--- config.mk ---
export PLATFORM = ihp-sg13g2
export DESIGN_NAME = lzw_pattern_gen
export DESIGN_NICKNAME = d
export VERILOG_FILES = /design/src/rtl/lzw_pattern_gen.sv
export SDC_FILE = /design/constraint.sdc
export NUM_CORES = 1
export LEC_CHECK = 0
export ABC_AREA = 1
export BUFFER_PORTS_ARGS = -buffer_cell sg13g2_buf_2
export CORE_MARGIN = 20
export CORE_UTILIZATION = 35
export CTS_CLUSTER_DIAMETER = 40
export DETAILED_ROUTE_END_ITERATION = 8
export PLACE_DENSITY_LB_ADDON = 0.15
export SLEW_MARGIN = 0
export SYNTH_ARGS = -nofsm -noshare
export SYNTH_HDL_FRONTEND = slang
export SYNTH_SLANG_ARGS = --single-unit
--- constraint.sdc ---
create_clock -name i_clk -period 2.1 [get_ports i_clk]
set_input_delay 0.105 -clock i_clk [delete_from_list [all_inputs] [get_ports i_clk]]
set_output_delay 0.105 -clock i_clk [all_outputs]
set_load 0.05 [all_outputs]
--- src/rtl/lzw_pattern_gen.sv ---
// Character-stream source for the LZW compressor input. Produces a programmable
// number of 8-bit characters (alphabet, constant, LFSR or cyclic) followed by
// the end-of-file code, over a valid/ready byte interface.
//
// state   | meaning
// --------+----------------------------------------------------------------
// IDLE    | waiting for start; outputs quiet
// SEND    | presenting data characters, char_cnt counts accepted ones
// EOF     | presenting the terminator byte
// DONE    | terminator accepted; done pulses, busy drops on exit
module lzw_pattern_gen #(
    parameter int          LEN_W     = 12,
    parameter logic [7:0]  EOF_CODE  = 8'h0D,
    parameter logic [7:0]  LFSR_SEED = 8'hA5,
    parameter logic [7:0]  SUB_CHAR  = 8'h20
) (
    input  logic             i_clk,
    input  logic             i_rst_n,
    input  logic             i_start,
    input  logic             i_abort,
    input  logic [1:0]       i_mode,
    input  logic [LEN_W-1:0] i_length,
    input  logic [7:0]       i_base_char,
    input  logic [3:0]       i_period,
    output logic [7:0]       o_tx_data,
    output logic             o_tx_valid,
    input  logic             i_tx_ready,
    output logic             o_busy,
    output logic             o_done,
    output logic [LEN_W-1:0] o_char_cnt
);

    typedef enum logic [1:0] {
        ST_IDLE = 2'd0,
        ST_SEND = 2'd1,
        ST_EOF  = 2'd2,
        ST_DONE = 2'd3
    } state_t;

    localparam logic [LEN_W-1:0] CNT_ONE = {{(LEN_W-1){1'b0}}, 1'b1};

    state_t           r_state, w_state_nxt;
    logic [1:0]       r_mode, w_mode_nxt;
    logic [LEN_W-1:0] r_len, w_len_nxt;
    logic [7:0]       r_base, w_base_nxt;
    logic [3:0]       r_period, w_period_nxt;
    logic [7:0]       r_alpha, w_alpha_nxt;
    logic [3:0]       r_idx, w_idx_nxt;
    logic [7:0]       r_lfsr, w_lfsr_nxt;
    logic [7:0]       r_tx_data, w_tx_data_nxt;
    logic             r_tx_valid, w_tx_valid_nxt;
    logic             r_busy, w_busy_nxt;
    logic             r_done, w_done_nxt;
    logic [LEN_W-1:0] r_char_cnt, w_char_cnt_nxt;

    logic             w_transfer;
    logic [LEN_W-1:0] w_cnt_inc;
    logic [7:0]       w_alpha_step;
    logic [3:0]       w_idx_step;
    logic [7:0]       w_lfsr_step;

    // Alphabet walk: A..Z, a..z, wrapping back to A; anything else just counts up.
    function automatic logic [7:0] f_alpha_next(input logic [7:0] c);
        if (c == 8'h5A)
            return 8'h61;
        else if (c == 8'h7A)
            return 8'h41;
        else
            return c + 8'd1;
    endfunction

    // Fibonacci LFSR for x^8+x^6+x^5+x^4+1, shifting left.
    function automatic logic [7:0] f_lfsr_next(input logic [7:0] s);
        return {s[6:0], s[7] ^ s[5] ^ s[4] ^ s[3]};
    endfunction

    function automatic logic [7:0] f_char(input logic [1:0] m, input logic [7:0] base,
                                          input logic [7:0] alpha, input logic [3:0] idx,
                                          input logic [7:0] lfsr);
        case (m)
            2'd0:    return alpha;
            2'd1:    return base;
            2'd2:    return {2'b01, lfsr[5:0]};
            default: return base + {4'h0, idx};
        endcase
    endfunction

    // The terminator byte must never appear as data.
    function automatic logic [7:0] f_sub(input logic [7:0] c);
        return (c == EOF_CODE) ? SUB_CHAR : c;
    endfunction

    assign w_transfer   = r_tx_valid & i_tx_ready;
    assign w_cnt_inc    = r_char_cnt + CNT_ONE;
    assign w_alpha_step = f_alpha_next(r_alpha);
    assign w_idx_step   = ((r_idx + 4'd1) == r_period) ? 4'd0 : (r_idx + 4'd1);
    assign w_lfsr_step  = f_lfsr_next(r_lfsr);

    // Next-state and next-output decode.
    always_comb begin
        w_state_nxt    = r_state;
        w_mode_nxt     = r_mode;
        w_len_nxt      = r_len;
        w_base_nxt     = r_base;
        w_period_nxt   = r_period;
        w_alpha_nxt    = r_alpha;
        w_idx_nxt      = r_idx;
        w_lfsr_nxt     = r_lfsr;
        w_tx_data_nxt  = r_tx_data;
        w_tx_valid_nxt = r_tx_valid;
        w_busy_nxt     = r_busy;
        w_done_nxt     = 1'b0;
        w_char_cnt_nxt = r_char_cnt;

        case (r_state)
            ST_IDLE: begin
                if (i_start) begin
                    w_mode_nxt     = i_mode;
                    w_len_nxt      = i_length;
                    w_base_nxt     = i_base_char;
                    w_period_nxt   = (i_period == 4'd0) ? 4'd1 : i_period;
                    w_alpha_nxt    = i_base_char;
                    w_idx_nxt      = 4'd0;
                    w_lfsr_nxt     = LFSR_SEED;
                    w_char_cnt_nxt = '0;
                    w_tx_valid_nxt = 1'b1;
                    w_busy_nxt     = 1'b1;
                    if (i_length != '0) begin
                        w_state_nxt   = ST_SEND;
                        w_tx_data_nxt = f_sub(f_char(i_mode, i_base_char, i_base_char,
                                                     4'd0, LFSR_SEED));
                    end else begin
                        w_state_nxt   = ST_EOF;
                        w_tx_data_nxt = EOF_CODE;
                    end
                end
            end
            ST_SEND: begin
                if (w_transfer) begin
                    w_char_cnt_nxt = w_cnt_inc;
                    w_alpha_nxt    = w_alpha_step;
                    w_idx_nxt      = w_idx_step;
                    w_lfsr_nxt     = w_lfsr_step;
                    if (w_cnt_inc == r_len) begin
                        w_state_nxt   = ST_EOF;
                        w_tx_data_nxt = EOF_CODE;
                    end else begin
                        w_tx_data_nxt = f_sub(f_char(r_mode, r_base, w_alpha_step,
                                                     w_idx_step, w_lfsr_step));
                    end
                end
                // A same-edge transfer is still counted above before cancelling.
                if (i_abort) begin
                    w_state_nxt    = ST_IDLE;
                    w_tx_valid_nxt = 1'b0;
                    w_busy_nxt     = 1'b0;
                end
            end
            ST_EOF: begin
                if (i_abort) begin
                    w_state_nxt    = ST_IDLE;
                    w_tx_valid_nxt = 1'b0;
                    w_busy_nxt     = 1'b0;
                end else if (w_transfer) begin
                    w_state_nxt    = ST_DONE;
                    w_tx_valid_nxt = 1'b0;
                    w_done_nxt     = 1'b1;
                end
            end
            default: begin
                w_state_nxt = ST_IDLE;
                w_busy_nxt  = 1'b0;
            end
        endcase
    end

    // State and datapath registers.
    always_ff @(posedge i_clk or negedge i_rst_n) begin
        if (!i_rst_n) begin
            r_state    <= ST_IDLE;
            r_mode     <= 2'd0;
            r_len      <= '0;
            r_base     <= 8'h00;
            r_period   <= 4'd1;
            r_alpha    <= 8'h00;
            r_idx      <= 4'd0;
            r_lfsr     <= LFSR_SEED;
            r_tx_data  <= 8'h00;
            r_tx_valid <= 1'b0;
            r_busy     <= 1'b0;
            r_done     <= 1'b0;
            r_char_cnt <= '0;
        end else begin
            r_state    <= w_state_nxt;
            r_mode     <= w_mode_nxt;
            r_len      <= w_len_nxt;
            r_base     <= w_base_nxt;
            r_period   <= w_period_nxt;
            r_alpha    <= w_alpha_nxt;
            r_idx      <= w_idx_nxt;
            r_lfsr     <= w_lfsr_nxt;
            r_tx_data  <= w_tx_data_nxt;
            r_tx_valid <= w_tx_valid_nxt;
            r_busy     <= w_busy_nxt;
            r_done     <= w_done_nxt;
            r_char_cnt <= w_char_cnt_nxt;
        end
    end

    assign o_tx_data  = r_tx_data;
    assign o_tx_valid = r_tx_valid;
    assign o_busy     = r_busy;
    assign o_done     = r_done;
    assign o_char_cnt = r_char_cnt;

endmodule

# Yosys cells after proc, flatten, opt, wreduce, memory -nomap -nowiden
# Index checks and enable logic that the tools add are counted.
# Widths: inputs -> output; s select.
[word_totals]
reg_bits = 71
inputBits = 31
out_inout_bits = 23
wordCells = 99
[classes]
add_sub_neg = 4
n_eq_ne = 18
muxes = 48
bitwise = 4
reduce_logical = 12
[op_table]
columns = ["operator", "count"]
rows = [
  ["$mux 8", 19],
  ["$pmux 8 s2", 3],
  ["$mux 12", 2],
  ["$pmux 12 s2", 1],
  ["$pmux 8 s3", 1],
  ["$eq 8x4->1 const B", 2],
  ["$eq 8x7->1 const B", 2],
  ["$mux 4", 4],
  ["$mux 2", 7],
  ["$add 12x1->12 const B", 1],
  ["$eq 12x12->1", 1],
  ["$reduce_bool 12->1", 1],
  ["$ne 3x3->1 const B", 3],
  ["$add 8x1->8 const B", 1],
  ["$add 8x4->8", 1],
  ["$pmux 4 s2", 1],
  ["$reduce_and 4->1", 2],
  ["$mux 1", 7],
  ["$eq 2x2->1 const B", 3],
  ["$ne 2x2->1 const B", 3],
  ["$pmux 2 s3", 1],
  ["$add 4x1->4 const B", 1],
  ["$eq 2x1->1 const B", 2],
  ["$eq 4x4->1", 1],
  ["12 further kinds", 16],
]

# Depth between registers and ports, before layout
# Gate-level depths: netlist of the first run.
[depth]
ltp_word = 13
ltp_mapped = 24
mapped_depth_nobuf = 24

# Worst setup path before layout of the first run
# OpenSTA, ideal clock, no wires.
[synth_path]
path_type = "flip-flop to flip-flop"
start = "reg r_char_cnt[0], in the netlist o_char_cnt[0]"
end = "reg r_state[1]"
setup_time_ns = 0.127
arrival_ns = 2.023
slack_ns = -0.049
path_stages_with_launch = 20
n_path_buf = 1
path_cell_list = "dfrbpq_1 > buf_8 > nand3_1 > nor2_1 > nand2_1 > nor2_1 > inv_1 > nor2_1 > inv_1 > nor2_2 > inv_1 > nor2_1 > and2_1 > nand2_1 > xor2_1 > xnor2_1 > nor3_1 > a21o_1 > nand2b_1 > o21ai_1"
[synth_via]
elab_chain_len = 4
[synth_rtl]
columns = ["element", "line_no", "rtl"]
rows = [
  ["from (decl)", "54", "logic [LEN_W-1:0] r_char_cnt, w_char_cnt_nxt;"],
  ["from (signal assigned)", "206", "r_char_cnt <= w_char_cnt_nxt;"],
  ["$add 12x1->12", "94", "assign w_cnt_inc = r_char_cnt + CNT_ONE;"],
  ["$eq 12x12->1", "144", "if (w_cnt_inc == r_len) begin"],
  ["$ne 3x3->1 (no line)", "n/a", ""],
  ["$reduce_and 4->1 (no line)", "n/a", ""],
  ["to (signal assigned)", "194", "r_state <= w_state_nxt;"],
  ["to (decl)", "42", "state_t r_state, w_state_nxt;"],
]
# Every way passes these cells.
# A chain may end at the register's enable or synchronous reset.

# Worst setup path in the final report of the first run
[layout_path]
start = "reg r_idx[0]"
end = "reg r_tx_data[5], in the netlist o_tx_data[5]"
[layout_via]
elab_chain_len = 13
[layout_rtl]
columns = ["element", "line_no", "rtl"]
rows = [
  ["from (decl)", "48", "logic [3:0] r_idx, w_idx_nxt;"],
  ["from (signal assigned)", "200", "r_idx <= w_idx_nxt;"],
  ["$add 4x1->4 (*)", "96", "assign w_idx_step = ((r_idx + 4'd1) == r_period) ? 4'd0 : (r_idx + 4'd1);"],
  ["$eq 4x4->1", "96", ""],
  ["$mux 4 (*)", "96", ""],
  ["$add 8x4->8 (*)", "84", "default: return base + {4'h0, idx};"],
  ["$pmux 8 s3 (*)", "80", "case (m)"],
  ["$mux 8 (*)", "144", ""],
  ["$mux 8 (*)", "139", "if (w_transfer) begin"],
  ["$mux 8 (*)", "115", "case (r_state)"],
  ["$eq 8x4->1", "90", "return (c == EOF_CODE) ? SUB_CHAR : c;"],
  ["$mux 8 (*)", "90", ""],
  ["$mux 8 (*)", "144", ""],
  ["$mux 8 (*)", "139", ""],
  ["$pmux 8 s2 (*)", "115", ""],
  ["to (signal assigned)", "202", "r_tx_data <= w_tx_data_nxt;"],
  ["to (decl)", "50", "logic [7:0] r_tx_data, w_tx_data_nxt;"],
]
# Mark *: on every way between the ends. The rest lies on a longest branch, timed or not. The select of a mux whose other input is x is not followed.

==> summary.txt, run 1 <==
Power
  • Comb pwr share: 34.2%
  • Pwr Total: 6750 uW
  • Flop pwr share: 41.7%
  • Power per cell area: 732 nW/um^2
  • Switch share: 31.5%
  • Clock group share of total power: 24.1%
  • Int Power: 4630 uW
  • Peak VDD IR: 14400 uV
  • Pleak: 0.741 uW
  • Switching pwr: 2130 uW

Setup path
  • Top delay family on crit path: simple AND/OR/NAND/NOR gates
  • Setup slack, reg-to-reg: 10 ps
  • Worst-case reg-to-reg path depth: 23
  • CP endpoint kind: flop
  • Slowest stage delay, CP: 200 ps
  • Slowest stage cell on the critical path: dfrbpq_2
  • Arr. time, crit path: 2250 ps
  • Critical-path cell list: nand3_1 > buf_1 > nand2_1 > nand2_1 > nor2b_1 > nor2_1 > nand2_2 > nand3_1 > o21ai_1 > nand2_2 > nand2_2 > nand2_2 > nand2_2 > nand3_1 > nand2_2 > nor2_2 > nor2_2 > nand2_2 > nor2_2 > nand2_2 > nand2_1 > nand2_2 > a21oi_2
  • R2R Path Start: r_idx[0]
  • Critical path startpoint category: flop
  • Setup crit start: r_idx[0]
  • Reg2Reg Capture Point: o_tx_data[5]
  • Critical path fanouts, max: 7
  • Crit path top cell by count: nand2_2
  • CP Data Required Time: 2260 ps
  • Setup CP Type: reg2reg
  • Worst Path Buf+Inv: 1

Clock network
  • Num Clock Sinks: 71
  • Root buffer cell: buf_8
  • TritonCTS clock tree: done
  • H-tree depth: 4
  • Maximum clock insertion buffer count: 2
  • Clk Latency, worst-skew pair: 290 ps
  • CTS Buf Count: 17
  • Worst-path clk slew: 30 ps

Detailed routing
  • WL/cell: 25.2 um
  • Iteration-0 DRC count of the detailed router: 106
  • # DRC: 0
  • DRT Pass-1 Iters: 4
  • Routed WL: 16.0 mm
  • DRT Metal2 WL: 8.31 mm
  • DR vias: 3671
  • Final ANT Viol Nets: 0
  • Wire length on Metal4: 350 um
  • Via density: 5.77
  • Metal3 routed WL: 7.35 mm

Synth
  • Mapped Area: 7320 sq um
  • Main combinational cell family by area after synthesis: simple AND/OR/NAND/NOR gates
  • Syn nets: 532
  • Top FF cell, synth: dfrbpq_1
  • XOR/XNOR Fraction of Synth Area: 6.54%
  • Count leader, synth: nand2_1
  • Top post-synthesis cells by count: nand2_1, dfrbpq_1, inv_1
  • Post-synthesis mux area share: 3.47%
  • Share of the synthesized area in the top cell type: 47.5%
  • Sequential area share after synthesis: 47.5%
  • Number of distinct library cells after synthesis: 26
  • Area share of and/or/nand/nor cells after synthesis: 22.9%
  • Synth area leaders: dfrbpq_1, nand2_1, o21ai_1
  • Compound-cell area share of the yosys netlist: 12.9%
  • Synth Register Bits: 71
  • YS warnings: 1
  • Post-Syn Area per Cell: 14.6 sq um
  • Yosys top cell by area: dfrbpq_1
  • Synth Instances: 501

Run status
  • Failing checks: fanout limit
  • Status: complete, but fails checks

Cells and area
  • Fin util: 45.7%
  • Share of layout cells above drive strength 1: 20.4%
  • Ant. Diodes: 0
  • Fill count: 1230
  • Area growth from synthesis to layout: 26.0%
  • Nets: 660

Floorplan
  • IO Pins: 54
  • Core ar.: 20200 sq um
  • Taps Inserted: 0
  • Rows: 37
  • Die height: 185 um
  • Die area: 34100 sq um
  • Die width: 185 um
  • Initial cell density of the core: 36.2%

Global routing
  • Vias in the first global route: 3863
  • Gr usage total: 6.49%
  • Largest net degree at the start of global routing: 17
  • First-pass GRT wire length: 24.9 mm
  • GR Overflow Total: 0
  • Initial antenna violation count: 0

Place
  • DP HPWL: 12.6 mm
  • PortBufs: 53
  • Gpl congestion: 0.497

Hold path
  • Hold path start: i_length[2]
  • Hold path depth: 2
  • Hold endpoint: r_len[2]
  • Worst hold path class: in2reg

Timing
  • Slew margin rel.: 88.6%
  • Final period util: 99.5%
  • Period minus WS final: 2090 ps
  • Slew @ Worst Pin: 285 ps
  • Final setup vio count: 0
  • RSZ-0062 raised after global routing: yes
  • Final Hold Vio Count: 0
  • Setup TNS: 0 ps
  • Max-fanout violation count: 1
  • FMAX: 479 MHz
  • Final Max Slew Viols: 0
  • Clk_skew: 3.53 ps

Flow run
  • Maxcap violations: 0
flip-flops by register name, indices dropped and copies added, names as in the netlist:
name	flops
o_char_cnt	12
r_len	12
o_tx_data	8
r_alpha	8
r_base	8
r_lfsr	8
r_idx	4
r_period	4
r_mode	2
r_state	2
o_busy	1
o_done	1
o_tx_valid	1
through the flow:
step,worst slack (ps),hold WS (ps),instances,cell area [sq um]
after global placement,-86.4,262,580,7980
after CTS,30.6,0.775,623,8960
final,10.9,15.0,636,9230
after detailed placement,-119,265,580,7980
after global routing,-169,3.59,636,9230
after floorplan,1.92,202,501,7330
per-layer routing:
metal | GRT usage (%) | vias to the layer above | share of wire [%]
Metal1 | - | 1958 | -
Metal2 | 15.8 | 1654 | 52
Metal3 | 10.7 | 59 | 46
Metal5 | 0 | - | 0
Metal4 | 0.0399 | 0 | 2.2
layout make-up:
cell class	instances	area, sq um	share of cell area, %
clock inverters	9	49.0	0.531
flip-flops and latches	71	3480	37.8
clock buffers	17	749	8.12
repair buffers	125	1120	12.1
inverters	65	356	3.85
multi-input cells	349	3470	37.7
placed cells by master, fill, tap and decap left out, types with 2 or more instances in the layout:
cell type	instances
a22oi_1	15
dfrbpq_2	3
nor3_1	7
buf_8	3
buf_16	16
dlygate4sd3_1	8
dfrbpq_1	68
buf_1	58
a21o_1	2
nand2_1	77
inv_1	73
nand3_1	19
xor2_1	6
nand2_2	28
xnor2_1	27
nor3_2	2
mux2_1	14
nor2_2	13
nand4_1	3
nor4_1	6
a21oi_1	24
o21ai_1	50
a21oi_2	4
a221oi_1	3
nor2b_1	6
buf_2	57
nor2_1	26
nand2b_1	14
power by group through the flow:
stage / Clock, uW / Combinational, uW / Sequential [uW]
after CTS: 1650 / 2110 / 2820
after detailed placement: 0 / 2070 / 2830
after global placement: 0 / 2060 / 2830
after floorplan: 0 / 1390 / 2900
final: 1630 / 2310 / 2810
after global routing: 1700 / 2570 / 2860
kinds of logic after synthesis:
logic type | after synthesis
xor gates and xnor gates | 33
buffers and inverters | 81
AOI/OAI and AO/OA | 98
DFF | 71
and+or+nand+nor | 204
muxes | 14
repair_timing:
action	4_1_cts	5_1_grt
gates cloned	0	0
resized for setup	2	36
setup buffers	11	12
setup endpoints to repair	6	10
hold buffers	6	2
endpoints found under the hold margin	6	2
pin swaps	5	21
worst max-delay path by stage:
stage,end,slack (ps),depth (start not counted)
after detailed placement,o_tx_data[2],-120,20
final,o_tx_data[5],10,23
after CTS,o_tx_data[2],30,20
after floorplan,r_state[1],2,18
after global routing,o_tx_data[3],-170,24
after global placement,o_tx_data[2],-90,20
No activity file was read; power rests on OpenSTA's default activity.
==> run 2: changes to the inputs <==
==> constraint.sdc (replaced) <==
create_clock -name i_clk -period 2.1 [get_ports i_clk]
set_input_delay 0.315 -clock i_clk [delete_from_list [all_inputs] [get_ports i_clk]]
set_output_delay 0.315 -clock i_clk [all_outputs]
set_load 0.05 [all_outputs]
==> run 2 against run 1 <==
The flow still finishes with violations (fanout limit). Die area unchanged. Wire length up 0.57%. Total power down 0.50%. Final area down 2.2%. Clock power about the same. Combinational power down 2%. Via count down 0.33%. Worst hold slack better by 200 ps. Critical path type unchanged.
==> summary.txt, run 2 (synthesized netlist as in run 1, its figures left out) <==
Run status
  • Status: complete, but fails checks
  • Failing checks: fanout limit

Timing
  • Final Hold Vio Count: 0
  • Final setup vio count: 0
  • Worst setup margin: 34.4 ps
  • Final hold slack: 214 ps
  • FMAX: 484 MHz
  • Slew @ Worst Pin: 282 ps
  • RSZ-0062 raised after global routing: yes
  • Clk_skew: 3.05 ps
  • Period minus WS final: 2070 ps
  • Final Max Slew Viols: 0
  • Final period util: 98.4%
  • Setup TNS: 0 ps
  • Max-fanout violation count: 1
  • Slew margin rel.: 88.7%

Setup path
  • Critical-path cell list: nand2_1 > nand2_1 > nand2_1 > xnor2_1 > nor2_1 > nand2_2 > buf_1 > nand2b_2 > xnor2_1 > buf_1 > nor2_1 > nand2b_1 > nand2b_1 > nand2_1 > a21oi_2 > nor2b_2 > nand2_2 > nor2_2 > nand2_2 > nand2_1 > nand2_2 > nand2_2 > nand2_2
  • Slowest stage cell on the critical path: dfrbpq_2
  • CP Data Required Time: 2280 ps
  • Setup slack, reg-to-reg: 30 ps
  • Crit path top cell by count: nand2_2
  • Slowest stage delay, CP: 200 ps
  • Setup CP Type: reg2reg
  • Critical path fanouts, max: 7
  • R2R Path Start: r_idx[1]
  • Arr. time, crit path: 2250 ps
  • Setup crit start: r_idx[1]
  • CP endpoint kind: flop
  • Reg2Reg Capture Point: o_tx_data[3]
  • Critical path startpoint category: flop
  • Worst-case reg-to-reg path depth: 23

Power
  • Peak VDD IR: 20500 uV
  • Switch share: 31.6%
  • Comb pwr share: 33.8%
  • Clock group share of total power: 24.4%
  • Power per cell area: 745 nW/um^2
  • Flop pwr share: 41.8%
  • Int Power: 4590 uW
  • Pleak: 0.741 uW
  • Switching pwr: 2130 uW

Clock network
  • Worst-path clk slew: 30 ps
  • H-tree depth: 4
  • CTS Buf Count: 17
  • Hold Buf Count CTS: 0
  • Root buffer cell: buf_8
  • Maximum clock insertion buffer count: 2
  • TritonCTS clock tree: done
  • Clk Latency, worst-skew pair: 290 ps
  • Num Clock Sinks: 71

Floorplan
  • Core ar.: 20200 sq um
  • Initial cell density of the core: 36.2%
  • Die width: 185 um
  • Die height: 185 um
  • IO Pins: 54
  • Die area: 34100 sq um
  • Rows: 37
  • Taps Inserted: 0

Cells and area
  • Nets: 649
  • Share of layout cells above drive strength 1: 18.9%
  • Commonest non-fill, non-tap cell in the layout: nand2_1
  • Area growth from synthesis to layout: 23.2%
  • Most frequent cells in the layout: nand2_1, inv_1, dfrbpq_1, buf_1, buf_2
  • Ant. Diodes: 0

Global routing
  • GR Overflow Total: 0
  • Largest net degree at the start of global routing: 17
  • Initial antenna violation count: 0
  • Vias in the first global route: 3828
  • First-pass GRT wire length: 24.8 mm
  • Gr usage total: 6.54%

Place
  • DP HPWL: 12.7 mm
  • PortBufs: 53
  • Gpl congestion: 0.497
  • Worst slack at placement: -79.1 ps

Hold path
  • Worst hold path class: in2reg
  • Hold path start: i_mode[1]
  • Hold path depth: 3
  • Hold endpoint: r_mode[1]

Flow run
  • Maxcap violations: 0

Detailed routing
  • DR vias: 3659
  • Via density: 5.85
  • Iteration-0 DRC count of the detailed router: 163
  • Final ANT Viol Nets: 0
  • Routed WL: 16.1 mm
  • WL/cell: 25.7 um
  • DRT Pass-1 Iters: 4
  • # DRC: 0
run 2: stage by stage:
| step | instance area, sq um | std cells | utilization [%] | power (uW) |
|---|---|---|---|---|
| after floorplan | 7330 | 501 | - | 4290 |
| after global placement | 7990 | 580 | 39.5 | 4880 |
| after detailed placement | 7990 | 580 | 39.5 | 4890 |
| after CTS | 8810 | 610 | 43.6 | 6580 |
| after global routing | 9020 | 625 | 44.7 | 7090 |
| final | 9020 | 625 | 44.7 | 6720 |
run 2: what timing repair did:
action / in CTS / in global routing
pin swaps: 4 / 18
setup endpoints to repair: 4 / 10
resized for setup: 0 / 25
setup buffers: 4 / 16
run 2: worst max-delay path by stage:
stage              endpoint  cells after the start
2_1_floorplan    r_state[1]                     18
3_3_place_gp   o_tx_data[2]                     22
3_5_place_dp   o_tx_data[0]                     20
4_1_cts        o_tx_data[0]                     21
5_1_grt        o_tx_data[0]                     23
6_report       o_tx_data[3]                     23
run 2: power groups by stage:
stage | Combinational, uW | Clock [uW] | Sequential, uW
after floorplan | 1390 | 0 | 2900
after global placement | 2060 | 0 | 2830
after detailed placement | 2060 | 0 | 2830
after CTS | 2100 | 1670 | 2810
after global routing | 2510 | 1730 | 2850
final | 2270 | 1640 | 2810
run 2: per-layer routing:
layer	wire (um)	vias up	share of wire [%]	track usage (%)
Metal1	-	1937	-	-
Metal2	8240	1663	51	15.9
Metal3	7490	59	47	10.8
Metal4	361	0	2.2	0.0531
Metal5	0	-	0	0
run 2: final cells by class:
type | instances | area [sq um]
clock buffer | 17 | 749
clock inverter | 9 | 49.0
fill | 1288 | 11200
inverter | 65 | 356
multi-input combinational | 349 | 3440
sequential | 71 | 3480
timing repair buffer | 114 | 949
run 2: worst max-delay path, delay by kind of cell (launching register included):
kind / cells / cell delay, ps
AO/OA/AOI/OAI: 1 / 60
XOR/XNOR: 2 / 240
buffers and inverters: 2 / 210
flip-flops: 1 / 200
AND/OR/NAND/NOR: 18 / 1240
==> run 3: changes to the inputs <==
Settings changed: ABC_AREA 1 to default, BUFFER_PORTS_ARGS -buffer_cell sg13g2_buf_2 to -buffer_cell sg13g2_buf_4.
==> run 3 against run 2 <==
The flow still finishes with violations (fanout limit). Sequential power up 2%. Count of clock-buffer cells in the layout unchanged. Total power down 1.5%. Highest routed layer is now Metal5.
==> summary.txt, run 3 <==
Flow run
  • Maxcap violations: 0

Timing
  • Slew margin rel.: 83.9%
  • Final hold slack: 178 ps
  • Max-fanout violation count: 1
  • Setup TNS: 0 ps
  • Final period util: 91.2%
  • Final Hold Vio Count: 0
  • Slew @ Worst Pin: 404 ps
  • RSZ-0062 raised after global routing: no
  • FMAX: 522 MHz
  • Period minus WS final: 1920 ps
  • Final Max Slew Viols: 0
  • Clk_skew: 4.36 ps
  • Final setup vio count: 0

Setup path
  • Critical path fanouts, max: 8
  • Critical-path cell list: buf_1 > nor4_1 > a221oi_1 > a21oi_1 > o21ai_1 > buf_2 > nand4_1 > mux2_1 > o21ai_1 > nor4_2 > or2_1
  • Slowest stage cell on the critical path: dfrbpq_1
  • CP endpoint kind: flop
  • Setup slack, reg-to-reg: 180 ps
  • Slowest stage delay, CP: 280 ps
  • Top delay family on crit path: compound AO/OA/AOI/OAI gates
  • CP Data Required Time: 2280 ps
  • Crit path top cell by count: o21ai_1
  • Arr. time, crit path: 2100 ps
  • Worst Path Buf+Inv: 2
  • Setup CP Type: reg2reg
  • Critical path startpoint category: flop

Cells and area
  • Area growth from synthesis to layout: 19.0%
  • Share of layout cells above drive strength 1: 14.2%
  • Most frequent cells in the layout: dfrbpq_1, o21ai_1, buf_4, nand2_1, buf_1
  • Commonest non-fill, non-tap cell in the layout: dfrbpq_1
  • Nets: 659
  • Ant. Diodes: 0
  • Fin util: 43.3%

Run status
  • Failing checks: fanout limit
  • Status: complete, but fails checks

Clock network
  • Num Clock Sinks: 71
  • H-tree depth: 4
  • Clk Latency, worst-skew pair: 300 ps
  • TritonCTS clock tree: done
  • CTS Buf Count: 17
  • Worst-path clk slew: 30 ps
  • Maximum clock insertion buffer count: 2
  • Root buffer cell: buf_8

Global routing
  • Largest net degree at the start of global routing: 17
  • First-pass GRT wire length: 28.0 mm
  • Initial antenna violation count: 0
  • Gr usage total: 6.85%
  • Vias in the first global route: 4127
  • GR Overflow Total: 0

Synth
  • Syn nets: 569
  • YS warnings: 1
  • Synth Instances: 538
  • Count leader, synth: dfrbpq_1
  • Mapped Area: 8180 sq um
  • Number of distinct library cells after synthesis: 36
  • Share of the synthesized area in the top cell type: 42.5%
  • Yosys top cell by area: dfrbpq_1
  • Top FF cell, synth: dfrbpq_1
  • Top post-synthesis cells by count: dfrbpq_1, o21ai_1, nand2_1
  • Sequential area share after synthesis: 42.5%
  • Synth area leaders: dfrbpq_1, o21ai_1, mux2_1
  • Post-Syn Area per Cell: 15.2 sq um
  • Synth Register Bits: 71

Detailed routing
  • WL/cell: 29.1 um
  • DR vias: 4105
  • Via density: 6.46
  • Iteration-0 DRC count of the detailed router: 162
  • # DRC: 0
  • Final ANT Viol Nets: 0
  • DRT Pass-1 Iters: 4
  • Routed WL: 18.5 mm

Floorplan
  • Die height: 193 um
  • Initial cell density of the core: 36.4%
  • IO Pins: 54
  • Die area: 37200 sq um
  • Core ar.: 22500 sq um
  • Die width: 193 um
  • Rows: 39
  • Taps Inserted: 0

Place
  • PortBufs: 53
  • Gpl congestion: 0.502
  • DP HPWL: 14.7 mm

Power
  • Pleak: 0.853 uW
  • Power per cell area: 680 nW/um^2
  • Pwr Total: 6620 uW
  • Peak VDD IR: 9260 uV

Hold path
  • Worst hold path class: in2reg
-- run 3: cell count changes in the layout (fill, tap and decap cells not counted), sizes merged, moves of 8 or more --
cell,previous run,this run
o21ai,50,67
nor3,9,19
mux2,14,24
a221oi,3,12
and2,1,9
nor4,6,14
nand2,105,55
a21o,2,10
inv,74,39
-- run 3: power breakdown --
| part | switching (uW) | internal [uW] |
|---|---|---|
| registers | 335 | 2540 |
| clock network | 473 | 1150 |
| logic | 1260 | 859 |
-- run 3: per-layer routing --
layer	vias to the layer above	part of all wire [%]	wire length, um	GRT usage [%]
Metal5	-	0.22	40	0
Metal4	2	1.9	347	0
Metal3	84	45	8380	11.3
Metal2	1889	53	9710	16.6
Metal1	2130	-	-	-
-- run 3: final timing paths --
| path | from | end | cells past startpoint |
|---|---|---|---|
| setup reg to reg | r_idx[2] | o_tx_data[5] | 11 |
| min in group asynchronous | i_rst_n | r_alpha[5] | 1 |
| hold reg to reg | o_tx_data[1] | o_tx_data[1] | 2 |
| max in group asynchronous | i_rst_n | r_period[2] | 3 |
| hold / removal | i_length[10] | r_len[10] | 3 |
| setup / recovery | r_idx[2] | o_tx_data[5] | 11 |
-- run 3: what timing repair did --
item                                    in CTS  in global routing
hold endpoints to repair                     0                  0
endpoints found under the setup margin       0                  5
gates resized for setup                      0                  0
hold buffers                                 0                  0
setup buffers                                0                  5
-- run 3: cell type report --
class / instances / area [sq um]
clock buffers: 17 / 749
multi-input cells: 395 / 4060
flip-flops and latches: 71 / 3480
inverters: 30 / 165
clock inverters: 9 / 49.0
repair buffers: 113 / 1230
fillers: 1402 / 12800
-- run 3: through the flow --
| step | area, sq um | setup slack, ps | instances |
|---|---|---|---|
| floorplan | 8180 | 160 | 538 |
| global route | 9730 | 11.7 | 635 |
| detailed placement | 8890 | 158 | 604 |
| finish | 9730 | 185 | 635 |
| global placement | 8890 | 198 | 604 |
| CTS | 9690 | 136 | 630 |
-- run 3: worst register-to-register path, stage delays in order, from the launching register on --
cell and delay, ps:
dfrbpq_1 280, buf_1 150, nor4_1 70, a221oi_1 200
a21oi_1 150, o21ai_1 120, buf_2 130, nand4_1 140
mux2_1 170, o21ai_1 100, nor4_2 180, or2_1 110
-- run 3: kinds of logic after synthesis --
| family | share of synthesized area, % |
|---|---|
| flops | 42.5 |
| mux | 5.39 |
| compound gates | 16.2 |
| simple gates | 23.1 |
| buf+inv | 7.85 |
| xor+xnor | 4.97 |
